[config.mk]
export PLATFORM = ihp-sg13g2
export DESIGN_NAME = fifo_sp_arbiter
export DESIGN_NICKNAME = d
export VERILOG_FILES = /design/src/rtl/fifo_sp_arbiter.sv
export SDC_FILE = /design/constraint.sdc
export NUM_CORES = 1
export LEC_CHECK = 0
export BUFFER_PORTS_ARGS = -buffer_cell sg13g2_buf_2
export CORE_MARGIN = 35
export CORE_UTILIZATION = 62
export CTS_BUF_LIST = sg13g2_buf_4 sg13g2_buf_8 sg13g2_buf_16
export DETAILED_ROUTE_END_ITERATION = 10
export GPL_TIMING_DRIVEN = 0
export PLACE_DENSITY = 0.87
export SETUP_SLACK_MARGIN = 0.4
export SLEW_MARGIN = 25
export SYNTH_ARGS = -nofsm -noshare
export SYNTH_HDL_FRONTEND = slang
export SYNTH_SLANG_ARGS = --single-unit
export TNS_END_PERCENT = 1
[constraint.sdc]
create_clock -name clk -period 4.05 [get_ports clk]
set_clock_uncertainty 0.05 [all_clocks]
set_input_delay 0.405 -clock clk [delete_from_list [all_inputs] [get_ports clk]]
set_output_delay 0.405 -clock clk [all_outputs]
set_load 0.1 [all_outputs]
[src/rtl/fifo_sp_arbiter.sv]
// FIFO controller for a single-port RAM: arbitrates push/pop requests so that
// at most one RAM access is issued per cycle, and owns the pointers, the
// occupancy count and the full/empty flags. Data muxing lives outside.
module fifo_sp_arbiter #(
  parameter int AW = 8
) (
  input  logic          clk,
  input  logic          arst,
  input  logic          wr_req,
  input  logic          rd_req,
  output logic          wr_ack,
  output logic          rd_ack,
  output logic          mem_en,
  output logic          mem_we,
  output logic [AW-1:0] mem_addr,
  output logic          rd_valid,
  output logic [AW:0]   count,
  output logic          full,
  output logic          empty
);

  // The state names the RAM access being driven this cycle.
  typedef enum logic [1:0] {
    IDLE  = 2'd0,
    WRITE = 2'd1,
    READ  = 2'd2
  } state_e;

  // Remembers which side won the last grant, for tie alternation.
  typedef enum logic {
    GNT_WRITE = 1'b0,
    GNT_READ  = 1'b1
  } grant_e;

  localparam logic [AW:0] DEPTH = {1'b1, {AW{1'b0}}};

  state_e        state_q, state_d;
  grant_e        last_grant_q, last_grant_d;
  logic [AW-1:0] wr_ptr_q, wr_ptr_d;
  logic [AW-1:0] rd_ptr_q, rd_ptr_d;
  logic [AW-1:0] mem_addr_q, mem_addr_d;
  logic [AW:0]   count_q, count_d;
  logic          rd_valid_q, rd_valid_d;

  logic wr_legal;
  logic rd_legal;
  logic wr_gnt;
  logic rd_gnt;

  // Flags come straight from the registered count, so a request only sees
  // occupancy as of the start of the cycle.
  assign full  = (count_q == DEPTH);
  assign empty = (count_q == '0);

  // Pick at most one legal request; on a tie the side that lost last time wins.
  always_comb begin
    wr_legal = wr_req & ~full;
    rd_legal = rd_req & ~empty;
    wr_gnt   = wr_legal & (~rd_legal | (last_grant_q == GNT_READ));
    rd_gnt   = rd_legal & (~wr_legal | (last_grant_q == GNT_WRITE));
  end

  // Next state, pointer, count and RAM address derived from this cycle's grant.
  always_comb begin
    state_d      = IDLE;
    last_grant_d = last_grant_q;
    wr_ptr_d     = wr_ptr_q;
    rd_ptr_d     = rd_ptr_q;
    mem_addr_d   = mem_addr_q;
    count_d      = count_q;
    rd_valid_d   = (state_q == READ);
    if (wr_gnt) begin
      state_d      = WRITE;
      last_grant_d = GNT_WRITE;
      mem_addr_d   = wr_ptr_q;
      wr_ptr_d     = wr_ptr_q + AW'(1);
      count_d      = count_q + (AW+1)'(1);
    end else if (rd_gnt) begin
      state_d      = READ;
      last_grant_d = GNT_READ;
      mem_addr_d   = rd_ptr_q;
      rd_ptr_d     = rd_ptr_q + AW'(1);
      count_d      = count_q - (AW+1)'(1);
    end
  end

  // State register; reset also cancels any access or read return in flight.
  always_ff @(posedge clk) begin
    if (arst) begin
      state_q      <= IDLE;
      last_grant_q <= GNT_READ;
      wr_ptr_q     <= '0;
      rd_ptr_q     <= '0;
      mem_addr_q   <= '0;
      count_q      <= '0;
      rd_valid_q   <= 1'b0;
    end else begin
      state_q      <= state_d;
      last_grant_q <= last_grant_d;
      wr_ptr_q     <= wr_ptr_d;
      rd_ptr_q     <= rd_ptr_d;
      mem_addr_q   <= mem_addr_d;
      count_q      <= count_d;
      rd_valid_q   <= rd_valid_d;
    end
  end

  assign wr_ack   = wr_gnt;
  assign rd_ack   = rd_gnt;
  assign mem_en   = (state_q != IDLE);
  assign mem_we   = (state_q == WRITE);
  assign mem_addr = mem_addr_q;
  assign rd_valid = rd_valid_q;
  assign count    = count_q;

endmodule

# Word-level counts from Yosys, hierarchy flattened
# Cells that the tools add are included.
# Widths: inputs -> output; s select.
classes:
  addsub: 4
  eq_ne: 3
  mux: 8
  bitwise_logic: 12
  reduce_logical: 5
ops:
  columns: ["op", "count"]
  rows:
  - ["$mux 9", 2]
  - ["$add 8x1->8 const B", 2]
  - ["$mux 8", 2]
  - ["$add 9x1->9 const B", 1]
  - ["$eq 9x9->1 const B", 1]
  - ["$logic_not 9->1", 1]
  - ["$sub 9x1->9 const B", 1]
  - ["$not 1->1", 6]
  - ["$and 1x1->1", 4]
  - ["$reduce_bool 2->1", 2]
  - ["$mux 1", 3]
  - ["$eq 2x1->1 const B", 1]
  - ["$eq 2x2->1 const B", 1]
  - ["$mux 2", 1]
  - ["$or 1x1->1", 2]
  - ["$reduce_and 2->1", 1]
  - ["$reduce_or 2->1", 1]
totals:
  regBits: 37
  inputBits: 4
  out_inout_bits: 24
  wordCells: 40

# Longest topological paths before layout
# Gate-level depths: netlist (run 1).
depth:
  word_depth: 8
  mapped_depth: 8
  depth_no_buf: 6

# Worst setup path before layout (run 1)
# Ideal clock, no wire load.
synth_timing:
  path_kind: "register to output"
  from: "reg count_q[0] (netlist: count[0])"
  to: "out rd_ack"
  t_arrival_ns: 1.581
  t_required_ns: 3.595
  setup_slack_ns: 2.014
  path_stages_with_launch: 6
  path_buffers: 1
  cell_sequence: "dfrbpq_1 > nor4_1 > buf_1 > a21o_1 > nand3_1 > inv_1"
synth_between:
  elab_chain_len: 6
  elab_cells_between_ends: 9
  classes_between: "eq/ne: 1; bitwise: 7; reduce/logical: 1"
synth_rtl:
  columns: ["element", "line_no", "source"]
  rows:
  - ["start: declaration", "42", "logic [AW:0] count_q, count_d;"]
  - ["start signal: assignment", "103", "count_q <= count_d;"]
  - ["$eq 9x9->1", "52", "assign full = (count_q == DEPTH);"]
  - ["$not 1->1", "57", "wr_legal = wr_req & ~full;"]
  - ["$and 1x1->1", "57", null]
  - ["$not 1->1", "60", "rd_gnt = rd_legal & (~wr_legal | (last_grant_q == GNT_WRITE));"]
  - ["$or 1x1->1", "60", null]
  - ["$and 1x1->1 *", "60", null]
  - ["end: declaration", "12", "output logic rd_ack,"]
# Every way passes the cells marked *; elsewhere a longest branch is shown, timed or not.

# Worst setup path in the final report (run 1)
layout_timing:
  from: "reg count_q[4] (netlist: count[4])"
  to: "out wr_ack"
layout_between:
  elab_chain_len: 6
  elab_cells_between_ends: 9
  classes_between: "eq/ne: 1; bitwise: 7; reduce/logical: 1"
layout_rtl:
  columns: ["element", "line_no", "source"]
  rows:
  - ["$logic_not 9->1", "53", "assign empty = (count_q == '0);"]
  - ["$not 1->1", "58", "rd_legal = rd_req & ~empty;"]
  - ["$and 1x1->1", "58", null]
  - ["$not 1->1", "59", "wr_gnt = wr_legal & (~rd_legal | (last_grant_q == GNT_READ));"]
  - ["$or 1x1->1", "59", null]
  - ["$and 1x1->1 *", "59", null]
  - ["end: declaration", "11", "output logic wr_ack,"]
# Marks and branches as above.

==> results of run 1 <==
[through the flow]
stage | instances | total power [W]
finish | 326 | 0.00150
global route | 326 | 0.00157
CTS | 326 | 0.00151
detailed placement | 314 | 0.00134
global placement | 302 | 0.00132
floorplan | 277 | 0.00119
[cells in the final DEF, fill, tap and decap left out, types with 3 or more instances in the layout]
| cell | Yosys | routed |
|---|---|---|
| a21oi_1 | 21 | 21 |
| a21oi_2 | 3 | 3 |
| a221oi_1 | 4 | 4 |
| a22oi_1 | 3 | 3 |
| and2_1 | 5 | 5 |
| and3_1 | 3 | 3 |
| buf_1 | 8 | 20 |
| buf_2 | 2 | 27 |
| buf_4 | 0 | 9 |
| dfrbpq_1 | 37 | 37 |
| inv_1 | 18 | 21 |
| mux2_1 | 10 | 10 |
| nand2_1 | 12 | 12 |
| nand3_1 | 11 | 11 |
| nand4_1 | 9 | 9 |
| nor2_1 | 23 | 23 |
| nor2b_1 | 7 | 7 |
| nor3_1 | 5 | 5 |
| nor4_1 | 3 | 3 |
| o21ai_1 | 23 | 23 |
| or3_1 | 7 | 7 |
| or3_2 | 3 | 3 |
| or4_1 | 3 | 3 |
| tiehi | 1 | 37 |
| xnor2_1 | 7 | 7 |
[registers in the layout (all words and copies together) (netlist names)]
register	count
last_grant_q	1
rd_valid	1
wr_ptr_q	8
state_q	2
count	9
mem_addr	8
rd_ptr_q	8
[logic make-up after synthesis]
kind of cell,count (synthesis)
AOI/OAI and AO/OA,55
buffers and inverters,29
DFF,37
muxes,10
and+or+nand+nor,100
xor gates and xnor gates,9
other,1
[cell type report]
class / count / share of cell area [%]
tie cells: 37 / 5.90
plain buffers: 10 / 1.67
inverters: 19 / 2.39
clock buffers: 9 / 2.87
multi-input cells: 174 / 40.1
repair buffers: 37 / 6.90
flip-flops and latches: 37 / 39.8
clock inverters: 3 / 0.359
[how the worst max path moves through the flow]
stage / endpoint / slack (ps) / start / depth (start not counted)
2_1_floorplan: rd_ack / 2010 / count[0]$_SDFFE_PP0P_ / 5
5_1_grt: wr_ack / 1600 / count[4]$_SDFFE_PP0P_ / 8
4_1_cts: wr_ack / 1760 / count[4]$_SDFFE_PP0P_ / 7
6_report: wr_ack / 1780 / count[4]$_SDFFE_PP0P_ / 8
3_3_place_gp: wr_ack / 2050 / wr_req / 6
3_5_place_dp: wr_ack / 1950 / rd_req / 7
[per-layer routing]
metal | share of wire (%) | vias to the layer above | wire (um) | global-route usage [%]
Metal2 | 53 | 810 | 3810 | 11.7
Metal1 | - | 1011 | - | -
Metal3 | 44 | 39 | 3110 | 6.97
Metal5 | 0 | - | 0 | 0
Metal4 | 3.1 | 0 | 223 | 0
[critical path, cell delays in order (launching register included)]
cell	delay (ps)
dfrbpq_1	180
buf_1	160
nor4_2	90
buf_1	140
a221oi_1	370
nor2_2	120
buf_1	210
inv_4	90
buf_2	230
[cells in the mapped netlist, drive strengths merged]
library cell   n  share of area [%]
a21o           1               0.33
a21oi         24                6.1
a221oi         4                1.5
a22oi          3               0.85
and2           5                1.2
and3           3                1.0
and4           1               0.38
buf           10                2.0
dfrbpq        37                 47
inv           19                2.8
mux2          10                4.7
nand2         12                2.3
nand2b         2               0.47
nand3         11                2.6
nand3b         1               0.33
nand4          9                2.6
nor2          24                4.6
nor2b          7                1.7
nor3           5                1.2
nor4           4                1.4
o21ai         23                5.5
or2            2               0.47
or3           10                3.5
or4            4                1.6
tiehi          1               0.19
xnor2          7                2.7
xor2           2               0.76
[power by group]
part | switching [W] | total (W) | internal (W)
sequential | 0.0000422 | 0.000642 | 0.000600
combinational | 0.000496 | 0.000689 | 0.000193
clock | 0.0000826 | 0.000166 | 0.0000835
total | 0.000621 | 0.00150 | 0.000877
==> results.sh, run 1 <==
export IMPL_drt_iter0_drc=191
export IMPL_crit_fanout=8
export IMPL_grt_pass1_wl_mm=11.3
export IMPL_hpwl_mm=5.65
export IMPL_dpl_instance_area_um2=4400
export IMPL_coreArea_um2=5910
export IMPL_fillers=288
export IMPL_routed_wl_mm=7.15
export IMPL_end_kind="output port"
export IMPL_register_area_um2=1810
export IMPL_setup_tns_ps=0
export IMPL_maxSlewViolCount=0
export IMPL_clock_latency_ps=220
export IMPL_synth_xor_xnor_area_share_pct=3.41
export IMPL_hp_class="reg -> reg"
export IMPL_synth_simple_gate_area_share_pct=25.2
export IMPL_initial_utilization_pct=64.7
export IMPL_diodes=0
export IMPL_hold_buffers=0
export IMPL_setup_ws_ps=1780
export IMPL_rows=20
export IMPL_worstPathArrival_ps=1810
export IMPL_reg2reg_slack_ps=2170
export IMPL_cts_tree="built"
export IMPL_wire_per_inst_um=21.9
export IMPL_num_vias=1860
export IMPL_cts_setup_buffers=0
export IMPL_fp_dieH_um=149
export IMPL_crit_path_start_kind="register"
export IMPL_ys_warn_count=1
export IMPL_place_ws_ps=1950
export IMPL_clock_sinks=37
export IMPL_io_pins=28
export IMPL_synth_seq_cells=37
export IMPL_syn_area_per_cell_um2=15.9
export IMPL_muxShareOfSynthArea_pct=4.74
export IMPL_fin_crit_sh_pct=56.0
export IMPL_htree_num_levels=3
export IMPL_synthCells=241
export IMPL_timing_rr_start="count[0]$_SDFFE_PP0P_"
export IMPL_slew_headroom_pct=84.8
export IMPL_peakVddDrop_uv=2960
export IMPL_powerDensity_nw_per_um2=329
export IMPL_outcome="finished, final reports clean"
export IMPL_fanout_violations=0
export IMPL_synthDistinctLibCells=34
export IMPL_min_to="rd_valid$_SDFF_PP0_"
export IMPL_ys_seq_area_share_pct=47.3
export IMPL_taps=0
export IMPL_p_leak_nw=103
export IMPL_hold_ws_ps=215
export IMPL_reg2reg_to="mem_addr[4]$_SDFFE_PP0P_"
export IMPL_tightest_slew_ps=381
export IMPL_firstDrtPassIters=4
export IMPL_nNetsFinal=329
export IMPL_post_route_min_period_ps=2270
export IMPL_syn_area_um2=3830
export IMPL_clockBufferDepth=2
export IMPL_hold_path_depth=1
export IMPL_area_growth_pct=18.9
export IMPL_postRouteAntennaNets=0
export IMPL_grt_pass1_vias=1875
export IMPL_viasPerCell=5.71
export IMPL_cp_data_required_time_ps=3600
export IMPL_final_util_pct=76.9
export IMPL_fmaxAchievable_mhz=441
export IMPL_cts_buffers=9
export IMPL_reg2reg_depth=11
export IMPL_fp_dieArea_um2=22100
export IMPL_clkTransAtPathRegs_ps=40
export IMPL_drv_cap=0
export IMPL_gr_total_overflow=0
export IMPL_cts_resized=0
export IMPL_antenna_found_initial=0
export IMPL_root_buffer="buf_4"
export IMPL_drc=0
export IMPL_setup_viol=0
export IMPL_final_area_um2=4550
export IMPL_min_from="state_q[0]$_SDFF_PP0_"
export IMPL_grt_max_degree=9
export IMPL_numPortBuffers=25
export IMPL_critical_path_class="reg -> out"
export IMPL_synth_compound_gate_area_share_pct=14.3
export IMPL_multiInputGateArea_um2=1820
export IMPL_final_layout_size_suffix_gt1_share_pct=14.1
export IMPL_synth_comb_area_leader="simple AND/OR/NAND/NOR gates"
export IMPL_hold_violations=0
export IMPL_grt_util_all_layers_pct=4.54
export IMPL_rsz0062_at_grt="no"
export IMPL_die_w_um=149
export IMPL_gp_congestion=0.481
No activity file was read; power rests on OpenSTA's default activity.
==> run 2, diff against run 1 <==
--- a/config.mk
+++ b/config.mk
@@ -7,11 +7,11 @@
 export LEC_CHECK = 0
 export BUFFER_PORTS_ARGS = -buffer_cell sg13g2_buf_2
 export CORE_MARGIN = 35
-export CORE_UTILIZATION = 62
+export CORE_UTILIZATION = 52
 export CTS_BUF_LIST = sg13g2_buf_4 sg13g2_buf_8 sg13g2_buf_16
 export DETAILED_ROUTE_END_ITERATION = 10
 export GPL_TIMING_DRIVEN = 0
-export PLACE_DENSITY = 0.87
+export PLACE_DENSITY = 0.78
 export SETUP_SLACK_MARGIN = 0.4
 export SLEW_MARGIN = 25
 export SYNTH_ARGS = -nofsm -noshare
==> constraint.sdc (replaced) <==
create_clock -name clk -period 1.8 [get_ports clk]
set_clock_uncertainty 0.05 [all_clocks]
set_input_delay 0.18 -clock clk [delete_from_list [all_inputs] [get_ports clk]]
set_output_delay 0.18 -clock clk [all_outputs]
set_load 0.1 [all_outputs]
==> results.sh, run 2 (synthesis gave the netlist of run 1 again) <==
export IMPL_final_common_cell="tiehi"
export IMPL_drc=0
export IMPL_metal4_usage_pct=0
export IMPL_nNetsFinal=358
export IMPL_diodes=0
export IMPL_p_leak_nw=142
export IMPL_hold_buffers=0
export IMPL_cts_buffers=9
export IMPL_multiInputGateArea_um2=1860
export IMPL_root_buffer="buf_4"
export IMPL_drv_cap=0
export IMPL_crit_path_start_kind="register"
export IMPL_setup_tns_ps=0
export IMPL_post_route_min_period_ps=1580
export IMPL_critical_path_class="reg -> reg"
export IMPL_worstPathArrival_ps=1630
export IMPL_fin_crit_sh_pct=87.6
export IMPL_end_kind="register"
export IMPL_fillers=310
export IMPL_routed_wl_mm=8.49
export IMPL_maxSlewViolCount=0
export IMPL_io_pins=28
export IMPL_grt_busiest_layer="Metal2"
export IMPL_grt_util_all_layers_pct=4.77
export IMPL_clkTransAtPathRegs_ps=50
export IMPL_hpwl_mm=5.98
export IMPL_postRouteAntennaNets=0
export IMPL_grt_pass1_wl_mm=13.2
export IMPL_cts_tree="built"
export IMPL_rows=21
export IMPL_area_growth_pct=30.6
export IMPL_hp_class="in -> reg"
export IMPL_initial_utilization_pct=56.4
export IMPL_htree_num_levels=3
export IMPL_grt_pass1_vias=2047
export IMPL_mostFrequentLayoutCells="tiehi, buf_1, buf_2, dfrbpq_1"
export IMPL_tightest_slew_ps=225
export IMPL_viasPerCell=5.81
export IMPL_reg2reg_slack_ps=220
export IMPL_firstDrtPassIters=4
export IMPL_drt_iter0_drc=125
export IMPL_final_layout_size_suffix_gt1_share_pct=20.3
export IMPL_hold_violations=0
export IMPL_largest_register_ffs=9
export IMPL_fmaxAchievable_mhz=634
export IMPL_antenna_found_initial=0
export IMPL_fp_dieArea_um2=24300
export IMPL_fanout_violations=0
export IMPL_wire_per_inst_um=23.6
export IMPL_clockBufferDepth=2
export IMPL_fp_dieH_um=156
export IMPL_outcome="finished, final reports clean"
export IMPL_register_area_um2=1830
export IMPL_clock_latency_ps=220
export IMPL_die_w_um=156
export IMPL_rsz0062_at_grt="yes"
export IMPL_powerDensity_nw_per_um2=760
export IMPL_cp_data_required_time_ps=1860
export IMPL_gr_total_overflow=0
export IMPL_numPortBuffers=25
export IMPL_crit_fanout=8
export IMPL_setup_viol=0
export IMPL_coreArea_um2=6780
export IMPL_grt_use_metal2_pct=12.2
export IMPL_slew_headroom_pct=91.0
export IMPL_gp_congestion=0.493
export IMPL_peakVddDrop_uv=8340
export IMPL_final_util_pct=73.7
export IMPL_num_vias=2087
export IMPL_grt_max_degree=9
export IMPL_clock_sinks=37
export IMPL_globalRoutemetal3Util_pct=7.38
export IMPL_taps=0
## run 2: final cells by class
class	count	share of cell area (%)
multi-input cells	174	37.1
flip-flops and latches	37	36.6
repair buffers	66	13.1
tie cells	37	5.37
clock buffers	9	2.61
inverters	19	2.47
plain buffers	10	2.03
clock inverters	7	0.762
## run 2: layer usage
metal	wire (um)	part of all wire, %	vias to the layer above
Metal4	361	4.3	0
Metal3	3570	42	78
Metal5	0	0	-
Metal1	-	-	1077
Metal2	4560	54	932
## run 2: stage by stage
step	cells	area, um2	setup slack [ps]	hold WS (ps)	power, W
finish	359	5000	223	166	0.00380
CTS	359	5000	285	150	0.00379
floorplan	277	4120	174	193	0.00271
global placement	302	4350	10.6	200	0.00302
global route	359	5000	160	163	0.00397
detailed placement	314	4430	-85.3	203	0.00308
## run 2: final timing paths
kind	from	end	cells after the start
max	count[4]$_SDFFE_PP0P_	mem_addr[4]$_SDFFE_PP0P_	12
min	arst	rd_ptr_q[7]$_SDFFE_PP0P_	3
max reg2reg	count[4]$_SDFFE_PP0P_	mem_addr[4]$_SDFFE_PP0P_	12
min reg2reg	state_q[0]$_SDFF_PP0_	rd_valid$_SDFF_PP0_	1
## run 2: critical path, cell delays in order (launching register included)
cell	delay (ps)
dfrbpq_2	200
buf_8	80
nor4_2	130
buf_2	140
buf_1	80
buf_1	70
nand4_1	140
and3_1	120
buf_4	100
buf_8	90
buf_4	90
o21ai_1	120
a21oi_2	40
## run 2: power breakdown
group	internal [W]	switching [W]	total (W)
clock	0.000195	0.000208	0.000403
combinational	0.000691	0.00125	0.00194
sequential	0.00136	0.0000975	0.00146
## run 2: what timing repair did
action / 4_1_cts / 5_1_grt
setup buffers: 29 / 0
gates resized for setup: 30 / 1
pin swaps: 12 / 1
setup endpoints to repair: 39 / 34
==> run 3, diff against run 2 <==
--- a/config.mk
+++ b/config.mk
@@ -6,12 +6,13 @@
 export NUM_CORES = 1
 export LEC_CHECK = 0
 export BUFFER_PORTS_ARGS = -buffer_cell sg13g2_buf_2
+export CORE_ASPECT_RATIO = 1.1
 export CORE_MARGIN = 35
-export CORE_UTILIZATION = 52
+export CORE_UTILIZATION = 30
 export CTS_BUF_LIST = sg13g2_buf_4 sg13g2_buf_8 sg13g2_buf_16
 export DETAILED_ROUTE_END_ITERATION = 10
 export GPL_TIMING_DRIVEN = 0
-export PLACE_DENSITY = 0.78
+export PLACE_DENSITY = 0.5
 export SETUP_SLACK_MARGIN = 0.4
 export SLEW_MARGIN = 25
 export SYNTH_ARGS = -nofsm -noshare
==> results.sh, run 3 (synthesis gave the netlist of run 1 again) <==
export IMPL_grt_max_degree=9
export IMPL_drc=0
export IMPL_min_to="last_grant_q$_SDFFE_PP1P_"
export IMPL_fin_crit_sh_pct=91.0
export IMPL_end_kind="register"
export IMPL_clock_latency_ps=230
export IMPL_firstDrtPassIters=4
export IMPL_nNetsFinal=361
export IMPL_p_leak_nw=465
export IMPL_highest_layer="Metal4"
export IMPL_hold_path_depth=3
export IMPL_numPortBuffers=25
export IMPL_critPathBufInv=12
export IMPL_setup_ws_ps=162
export IMPL_register_area_um2=1830
export IMPL_worstPathArrival_ps=1680
export IMPL_timing_rr_start="count[4]$_SDFFE_PP0P_"
export IMPL_path_cells="buf_8, nor4_2, buf_1, buf_1, buf_1, buf_1, buf_1, buf_1, buf_1, buf_1, buf_1, buf_1, buf_1, nand2_2, nand2_1, a221oi_1, nor3_1"
export IMPL_reg2reg_slack_ps=160
export IMPL_fp_dieH_um=188
export IMPL_coreArea_um2=12200
export IMPL_reg2reg_to="count[8]$_SDFFE_PP0P_"
export IMPL_antenna_found_initial=0
export IMPL_fanout_violations=0
export IMPL_tightest_slew_ps=235
export IMPL_drt_iter0_drc=77
export IMPL_crit_slowest_cell="dfrbpq_2"
export IMPL_powerDensity_nw_per_um2=760
export IMPL_gr_total_overflow=0
export IMPL_htree_num_levels=3
export IMPL_multiInputGateArea_um2=1850
export IMPL_critPathTopFamily="buffers and inverters"
export IMPL_setup_viol=0
export IMPL_mostFrequentLayoutCells="buf_1, tiehi, dfrbpq_1, buf_2"
export IMPL_crit_path_start_kind="register"
export IMPL_drv_cap=0
export IMPL_diodes=0
export IMPL_place_ws_ps=-95.2
export IMPL_final_common_cell="buf_1"
export IMPL_gp_congestion=0.488
export IMPL_clockBufferDepth=2
export IMPL_final_layout_size_suffix_gt1_share_pct=18.6
export IMPL_area_growth_pct=30.9
export IMPL_worst_path_most_repeated_cell="buf_1"
export IMPL_slew_headroom_pct=90.6
export IMPL_cp_data_required_time_ps=1850
export IMPL_num_vias=2007
export IMPL_min_from="rd_req"
export IMPL_cts_buffers=9
export IMPL_crit_fanout=4
export IMPL_metal3_length_mm=3.92
export IMPL_io_pins=28
export IMPL_viasPerCell=5.56
export IMPL_cp_slowest_stage_delay_ps=190
export IMPL_largest_register_ffs=9
export IMPL_grt_util_all_layers_pct=3.61
export IMPL_die_w_um=178
export IMPL_hold_violations=0
export IMPL_postRouteAntennaNets=0
export IMPL_clock_sinks=37
export IMPL_post_route_min_period_ps=1640
export IMPL_critical_path_class="reg -> reg"
export IMPL_maxSlewViolCount=0
export IMPL_wire_per_inst_um=23.9
export IMPL_initial_utilization_pct=31.4
export IMPL_hp_class="in -> reg"
export IMPL_taps=0
export IMPL_fp_dieArea_um2=33500
export IMPL_hold_ws_ps=125
export IMPL_routed_wl_mm=8.61
export IMPL_hold_buffers=0
export IMPL_grt_pass1_wl_mm=13.5
export IMPL_reg2reg_depth=17
export IMPL_rows=30
export IMPL_hpwl_mm=6.28
export IMPL_metal4WireLength_um=363
export IMPL_rsz0062_at_grt="yes"
export IMPL_fillers=809
export IMPL_grt_pass1_vias=2096
export IMPL_outcome="finished, final reports clean"
export IMPL_fmaxAchievable_mhz=610
export IMPL_root_buffer="buf_4"
export IMPL_wl_metal2_mm=4.33
export IMPL_clkTransAtPathRegs_ps=40
export IMPL_cts_tree="built"
export IMPL_peakVddDrop_uv=6190
[run 3: worst max-delay path by stage]
stage	endpoint	cells after the start	slack, ps	start
floorplan	mem_addr[3]$_SDFFE_PP0P_	6	170	count[4]$_SDFFE_PP0P_
global placement	wr_ack	5	70	count[4]$_SDFFE_PP0P_
detailed placement	mem_addr[4]$_SDFFE_PP0P_	11	-100	count[0]$_SDFFE_PP0P_
CTS	rd_ack	8	280	count[4]$_SDFFE_PP0P_
global route	count[8]$_SDFFE_PP0P_	17	50	count[4]$_SDFFE_PP0P_
finish	count[8]$_SDFFE_PP0P_	17	160	count[4]$_SDFFE_PP0P_
[run 3: cell type report]
cell class	instances	area share, %
Clock buffer	9	2.61
Timing Repair Buffer	69	14.0
Buffer	10	1.66
Multi-Input combinational cell	174	36.8
Clock inverter	6	0.651
Inverter	19	2.46
Tie cell	37	5.36
Sequential cell	37	36.4
[run 3: layer usage]
layer,vias to the layer above,global-route usage [%]
Metal5,-,0
Metal1,1083,-
Metal3,48,5.89
Metal4,0,0
Metal2,876,8.81
[run 3: per-stage QoR]
stage	util (%)	TNS, ps	cells	power [W]	cell area (um2)
6_report	41.1	0	361	0.00381	5010
4_1_cts	41.1	0	361	0.00383	5010
3_3_place_gp	35.6	0	302	0.00304	4350
5_1_grt	41.1	0	361	0.00401	5010
2_1_floorplan	-	0	277	0.00271	4120
3_5_place_dp	36.4	-404	314	0.00307	4430
[run 3: timing repair]
action                                  in CTS  in global routing
gates resized for setup                     27                  1
endpoints found under the hold margin        0                  0
endpoints found under the setup margin      39                 34
setup buffers                               32                  0
pin swaps                                    7                  1
[run 3: tightest hold or removal path: cells and delay by family]
family / cells / cell delay (ps)
compound gates: 1 / 70
buf+inv: 1 / 60
simple gates: 1 / 60
[run 3: power breakdown]
group / switching [W] / total (W) / internal (W)
Sequential: 0.0000975 / 0.00146 / 0.00136
Combinational: 0.00124 / 0.00196 / 0.000721
Clock: 0.000203 / 0.000396 / 0.000193
